$ cat src/rtl/fetch_cycle_if.sv
// Instruction-memory request/response bundle between the fetch stage and imem.
// One request is accepted per gnt, and each accepted request gets exactly one rvalid.
interface fetch_cycle_if;
  logic        o_imem_req;
  logic [31:0] o_imem_addr;
  logic        i_imem_gnt;
  logic        i_imem_rvalid;
  logic [31:0] i_imem_rdata;

  modport master (
    output o_imem_req,
    output o_imem_addr,
    input  i_imem_gnt,
    input  i_imem_rvalid,
    input  i_imem_rdata
  );

  modport slave (
    input  o_imem_req,
    input  o_imem_addr,
    output i_imem_gnt,
    output i_imem_rvalid,
    output i_imem_rdata
  );
endinterface

$ cat src/rtl/fetch_cycle.sv
// Fetch stage with a single-outstanding imem request, a one-entry response buffer
// for decode stalls, and an IF/ID pipeline register driven by the hazard unit.
module fetch_cycle #(
  parameter logic [31:0] RESET_PC  = 32'h0000_0000,
  parameter logic [31:0] NOP_INSTR = 32'h0000_0013
) (
  input  logic          i_clk,
  input  logic          i_reset,
  fetch_cycle_if.master imem,
  input  logic          StallF,
  input  logic          StallD,
  input  logic          FlushD,
  input  logic          PCSrcE,
  input  logic [31:0]   PCTargetE,
  output logic [31:0]   PCF,
  output logic [31:0]   InstrD,
  output logic [31:0]   PCD,
  output logic [31:0]   PCPlus4D,
  output logic          InstrVldD
);

  typedef enum logic [1:0] {
    S_REQ  = 2'd0,
    S_WAIT = 2'd1,
    S_HOLD = 2'd2
  } state_e;

  state_e      state_q, state_d;
  logic        drop_q, drop_d;
  logic [31:0] pc_q, pc_d;
  logic [31:0] buf_q, buf_d;
  logic [31:0] instr_q, instr_d;
  logic [31:0] pcd_q, pcd_d;
  logic [31:0] pcp4_q, pcp4_d;
  logic        vld_q, vld_d;

  logic        req_s;
  logic        deliver_s;
  logic [31:0] deliver_instr_s;
  logic [31:0] pc_plus4_s;
  logic [31:0] redirect_pc_s;

  assign pc_plus4_s    = pc_q + 32'd4;
  assign redirect_pc_s = {PCTargetE[31:2], 2'b00};

  // State register: FSM state, fetch PC, drop flag and response buffer
  always_ff @(posedge i_clk) begin
    if (i_reset) begin
      state_q <= S_REQ;
      drop_q  <= 1'b0;
      pc_q    <= RESET_PC;
      buf_q   <= 32'h0000_0000;
    end else begin
      state_q <= state_d;
      drop_q  <= drop_d;
      pc_q    <= pc_d;
      buf_q   <= buf_d;
    end
  end

  // Next-state logic; a redirect outranks everything and never delivers the in-flight word
  always_comb begin
    state_d         = state_q;
    drop_d          = drop_q;
    pc_d            = pc_q;
    buf_d           = buf_q;
    deliver_s       = 1'b0;
    deliver_instr_s = buf_q;
    case (state_q)
      S_REQ: begin
        if (req_s && imem.i_imem_gnt) begin
          state_d = S_WAIT;
          drop_d  = PCSrcE;
        end else begin
          state_d = S_REQ;
        end
        if (PCSrcE) begin
          pc_d = redirect_pc_s;
        end else begin
          pc_d = pc_q;
        end
      end
      S_WAIT: begin
        if (PCSrcE) begin
          pc_d = redirect_pc_s;
          if (imem.i_imem_rvalid) begin
            state_d = S_REQ;
            drop_d  = 1'b0;
          end else begin
            state_d = S_WAIT;
            drop_d  = 1'b1;
          end
        end else if (imem.i_imem_rvalid) begin
          if (drop_q) begin
            state_d = S_REQ;
            drop_d  = 1'b0;
          end else if (!StallD && !FlushD) begin
            deliver_s       = 1'b1;
            deliver_instr_s = imem.i_imem_rdata;
            pc_d            = pc_plus4_s;
            state_d         = S_REQ;
          end else begin
            // Decode busy or flushing: park the word so it is delivered later, not lost
            buf_d   = imem.i_imem_rdata;
            state_d = S_HOLD;
          end
        end else begin
          state_d = S_WAIT;
        end
      end
      S_HOLD: begin
        if (PCSrcE) begin
          pc_d    = redirect_pc_s;
          state_d = S_REQ;
        end else if (!StallD && !FlushD) begin
          deliver_s       = 1'b1;
          deliver_instr_s = buf_q;
          pc_d            = pc_plus4_s;
          state_d         = S_REQ;
        end else begin
          state_d = S_HOLD;
        end
      end
      default: begin
        state_d = S_REQ;
        drop_d  = 1'b0;
      end
    endcase
  end

  // Output logic: imem request and visible fetch PC
  always_comb begin
    req_s            = (state_q == S_REQ) && !StallF && !i_reset;
    imem.o_imem_req  = req_s;
    imem.o_imem_addr = pc_q;
    PCF              = pc_q;
  end

  // IF/ID next value: flush > stall > delivery > bubble
  always_comb begin
    instr_d = instr_q;
    pcd_d   = pcd_q;
    pcp4_d  = pcp4_q;
    vld_d   = vld_q;
    if (FlushD) begin
      instr_d = NOP_INSTR;
      pcd_d   = 32'h0000_0000;
      pcp4_d  = 32'h0000_0000;
      vld_d   = 1'b0;
    end else if (StallD) begin
      instr_d = instr_q;
      pcd_d   = pcd_q;
      pcp4_d  = pcp4_q;
      vld_d   = vld_q;
    end else if (deliver_s) begin
      instr_d = deliver_instr_s;
      pcd_d   = pc_q;
      pcp4_d  = pc_plus4_s;
      vld_d   = 1'b1;
    end else begin
      instr_d = NOP_INSTR;
      pcd_d   = 32'h0000_0000;
      pcp4_d  = 32'h0000_0000;
      vld_d   = 1'b0;
    end
  end

  // IF/ID pipeline register
  always_ff @(posedge i_clk) begin
    if (i_reset) begin
      instr_q <= NOP_INSTR;
      pcd_q   <= 32'h0000_0000;
      pcp4_q  <= 32'h0000_0000;
      vld_q   <= 1'b0;
    end else begin
      instr_q <= instr_d;
      pcd_q   <= pcd_d;
      pcp4_q  <= pcp4_d;
      vld_q   <= vld_d;
    end
  end

  assign InstrD    = instr_q;
  assign PCD       = pcd_q;
  assign PCPlus4D  = pcp4_q;
  assign InstrVldD = vld_q;

endmodule

$ cat src/flat_wrapper.sv
// flat-port wrapper written by rule: the top's interface ports become plain ports
module fetch_cycle_flat 
#(
  parameter logic [31:0] RESET_PC  = 32'h0000_0000,
  parameter logic [31:0] NOP_INSTR = 32'h0000_0013
)
  (i_clk, i_reset, StallF, StallD, FlushD, PCSrcE, PCTargetE, PCF, InstrD, PCD, PCPlus4D, InstrVldD, imem_o_imem_req, imem_o_imem_addr, imem_i_imem_gnt, imem_i_imem_rvalid, imem_i_imem_rdata);
  fetch_cycle_if imem_i ();
  input  logic i_clk;
  input  logic i_reset;
  input  logic StallF;
  input  logic StallD;
  input  logic FlushD;
  input  logic PCSrcE;
  input  logic [31:0] PCTargetE;
  output logic [31:0] PCF;
  output logic [31:0] InstrD;
  output logic [31:0] PCD;
  output logic [31:0] PCPlus4D;
  output logic InstrVldD;
  output wire logic [$bits(imem_i.o_imem_req)-1:0] imem_o_imem_req;
  output wire logic [$bits(imem_i.o_imem_addr)-1:0] imem_o_imem_addr;
  input wire logic [$bits(imem_i.i_imem_gnt)-1:0] imem_i_imem_gnt;
  input wire logic [$bits(imem_i.i_imem_rvalid)-1:0] imem_i_imem_rvalid;
  input wire logic [$bits(imem_i.i_imem_rdata)-1:0] imem_i_imem_rdata;
  assign imem_o_imem_req = imem_i.o_imem_req;
  assign imem_o_imem_addr = imem_i.o_imem_addr;
  assign imem_i.i_imem_gnt = imem_i_imem_gnt;
  assign imem_i.i_imem_rvalid = imem_i_imem_rvalid;
  assign imem_i.i_imem_rdata = imem_i_imem_rdata;
  fetch_cycle #(.RESET_PC(RESET_PC), .NOP_INSTR(NOP_INSTR)) u_core (.i_clk(i_clk), .i_reset(i_reset), .imem(imem_i), .StallF(StallF), .StallD(StallD), .FlushD(FlushD), .PCSrcE(PCSrcE), .PCTargetE(PCTargetE), .PCF(PCF), .InstrD(InstrD), .PCD(PCD), .PCPlus4D(PCPlus4D), .InstrVldD(InstrVldD));
endmodule
$ cat config.mk
export PLATFORM = ihp-sg13g2
export DESIGN_NAME = fetch_cycle_flat
export DESIGN_NICKNAME = d
export VERILOG_FILES = /design/src/rtl/fetch_cycle_if.sv /design/src/rtl/fetch_cycle.sv /design/src/flat_wrapper.sv
export SDC_FILE = /design/constraint.sdc
export NUM_CORES = 1
export LEC_CHECK = 0
export BUFFER_PORTS_ARGS = -buffer_cell sg13g2_buf_2
export CAP_MARGIN = 20
export CORE_ASPECT_RATIO = 1.5
export CORE_MARGIN = 22
export CORE_UTILIZATION = 50
export CTS_CLUSTER_DIAMETER = 60
export DETAILED_ROUTE_END_ITERATION = 10
export PLACE_DENSITY = 0.79
export SLEW_MARGIN = 20
export SYNTH_ARGS = -nofsm -noshare
export SYNTH_HDL_FRONTEND = slang
export SYNTH_SLANG_ARGS = --single-unit
$ cat constraint.sdc
create_clock -name i_clk -period 2.1 [get_ports i_clk]
set_input_delay 0.21 -clock i_clk [delete_from_list [all_inputs] [get_ports i_clk]]
set_output_delay 0.21 -clock i_clk [all_outputs]
set_load 0.02 [all_outputs]
==> metrics.md <==
| Metric | Value |
|---|---|
| Status | `finished, violations left` |
| Failing checks | `max-fanout violations` |
| Skew-Pair Late Insertion Delay | `between 0.3 and 0.4 ns` |
| Largest cells by area after synthesis | `dfrbpq_1, nand2_1, a21oi_1` |
| Worst Path Arrival | `2.04 ns` |
| CP required | `about 2.3 ns` |
| Static leakage | `~770 nW` |
| Max-fanout violation count | `1` |
| Tap cells | `0` |
| Clock tree buffer depth | `3` |
| CTS tree | `built` |
| Vias in the first global route | `7757` |
| Synth Instances | `slightly below 1000` |
| Register area share after synthesis | `about half` |
| HP Class | `in2reg` |
| Final hold vios | `0` |
| Seq cells post-synth | `between 150 and 200` |
| Distinct cell type count after synthesis | `36` |
| I/O pin cnt | `234` |
| Clock transition at path regs | `0.03 ns` |
| DR vias/cell | `5.65` |
| Chip Height | `about 260 microns` |
| Full die area | `48900 sq um` |
| Post-Layout Cell Count | `approximately 1400` |
| Largest net degree at the start of global routing | `17` |
| Global-route wire length before repair | `between 50000 and 60000 microns` |
| Nets | `roughly 1500` |
| Starting density of the core | `51.2%` |
| Slew HR | `between 70% and 80%` |
| Core ar. | `about 30000 sq um` |
| Final setup fails | `0` |
| Max-slew violation count | `0` |
| Setup bufs post-CTS | `0` |
| Share of cells above drive strength 1 | `20.7%` |
| CP Class | `reg2reg` |
| Layout area overhead | `26.4%` |
| Crit path time final | `between 1.5 and 2 ns` |
| Synthesized area per cell | `around 16 sq um` |
| Clock Skew | `0.00634 ns` |
| Final GP Congestion | `about 0.56` |
| Top-area cell type share of the netlist area | `49.8%` |
| Total GRT Usage | `between 10% and 20%` |
| Fmax | `between 500 and 600 MHz` |
| Root buf cell | `buf_8` |
| H-tree levels | `5` |
| Yosys top cell by area | `dfrbpq_1` |
| Peak VDD IR | `roughly 20 mV` |
| RSZ-0062 raised after global routing | `false` |
| N_diodes | `0` |
| Fin crit share | `86.0%` |
| Via count | `just under 8000` |
| Number of remaining DRC errors | `0` |
| Row count | `56` |
| Final setup TNS | `0 ns` |
| Final ANT Viol Nets | `0` |
| Startpoint Class | `register` |
| Port Buffer Count | `223` |
| Drt total wl | `between 30000 and 40000 microns` |
| DRT iter0 DRCs | `~540` |
| Wire length per cell | `between 20 and 30 microns` |
| Most frequent cells in the layout | `buf_2, dfrbpq_1, tiehi` |
| Die X | `between 150 and 200 microns` |
| HPWL after DPL | `between 30000 and 40000 microns` |
| Actual slew at the worst max-slew pin | `~0.53 ns` |
| TritonCTS Sinks | `158` |
| Placed insts | `between 1000 and 1500` |
| DR pass1 iterations | `4` |
| Max Cap Viol | `0` |
| Commonest non-fill, non-tap cell in the layout | `buf_2` |
| Cell Pwr Density | `approximately 400 nW/um^2` |
| Initial antenna violation count | `0` |
| Grt total ovfl | `0` |
| Yosys warning total | `1` |
| Critical path capture point type | `register` |
| Main synth FF type | `dfrbpq_1` |
| Critical Path Fanout Max | `8` |
| CTS Buf Count | `49` |
| Post-synthesis cell area | `15600 sq um` |
==> state kept, by name (all words and copies together) (netlist names) <==
| name | count |
|---|---|
| u_core.InstrD | 32 |
| u_core.state_q | 2 |
| u_core.buf_q | 32 |
| u_core.PCF | 30 |
| u_core.PCD | 30 |
| u_core.drop_q | 1 |
| u_core.PCPlus4D | 30 |
| u_core.InstrVldD | 1 |
==> per-layer routing <==
layer / routed length (microns) / vias up / share of wire (%) / global-route usage (%)
Metal1: - / 4045 / - / -
Metal4: 2120 / 0 / 5.7 / 0.335
Metal2: 20200 / 3492 / 54 / 27.6
Metal5: 0 / - / 0 / 0
Metal3: 14900 / 283 / 40 / 13.9
==> cells by family after synthesis <==
kind of cell / after synthesis / synth area share (%)
flops: 158 / 49.8
mux: 12 / 1.40
simple gates: 399 / 22.4
compound gates: 215 / 13.5
xor+xnor: 30 / 2.80
buf+inv: 147 / 10.1
other cells: 2 / 0.0933
==> cell usage after synthesis, drive strengths merged (3+ instances only) <==
library cell	count
and2	12
nor3	43
nand4	12
nand2	138
a21oi	102
buf	138
inv	9
nor2	92
a21o	5
or2	6
o21ai	52
nor2b	10
xor2	10
a22oi	52
a221oi	4
mux2	12
or3	30
dfrbpq	158
nand3	12
and3	12
xnor2	20
nand3b	10
nand2b	10
nor4	9
and4	3
==> per-stage QoR <==
step | instance area [sq um] | utilization, % | power [mW] | hold slack [ns] | setup slack [ns]
3_3_place_gp | 18100 | 59.6 | 4.65 | 0.271 | 0.314
6_report | 19700 | 64.7 | 7.92 | 0.0211 | 0.293
3_5_place_dp | 18100 | 59.6 | 4.66 | 0.276 | 0.223
2_1_floorplan | 16700 | - | 4.53 | 0.277 | 0.752
4_1_cts | 19600 | 64.6 | 7.95 | 0.00416 | 0.214
5_1_grt | 19700 | 64.7 | 8.14 | 0.000465 | 0.0692
==> power by group <==
group          internal, mW  switching [mW]
clock                  2.26            1.02
combinational         0.164           0.300
sequential             4.13          0.0459
total                  6.55            1.37
==> critical path: stages (launching register included) <==
cell	delay, ns
dfrbpq_1	0.25
nand3b_1	0.20
a221oi_1	0.42
nand2_2	0.21
buf_1	0.18
buf_1	0.16
or3_1	0.17
a21oi_1	0.08
==> layout make-up <==
| type | instances | area [sq um] |
|---|---|---|
| clock inverters | 2 | 10.9 |
| fillers | 1613 | 10700 |
| flip-flops and latches | 158 | 7740 |
| tie cells | 166 | 1200 |
| inverters | 9 | 49.0 |
| multi-input cells | 656 | 6230 |
| clock buffers | 49 | 1500 |
| repair buffers | 343 | 2920 |
==> what timing repair did <==
item / 4_1_cts / 5_1_grt
endpoints found under the hold margin: 0 / 2
resized for setup: 0 / 0
hold buffers: 0 / 2
==> worst paths after layout <==
path,end,cells past startpoint,start,slack [ns]
min reg2reg,u_core.PCPlus4D[20]$_SDFFE_PP0N_,2,u_core.PCPlus4D[20]$_SDFFE_PP0N_,0.28
max reg2reg,u_core.InstrD[7]$_SDFFE_PP0N_,7,u_core.state_q[0]$_SDFF_PP0_,0.29
max,u_core.InstrD[7]$_SDFFE_PP0N_,7,u_core.state_q[0]$_SDFF_PP0_,0.29
min,u_core.buf_q[11]$_SDFFE_PP0P_,3,imem_i_imem_rdata[11],0.02
Power figures use the tool's default switching activity.
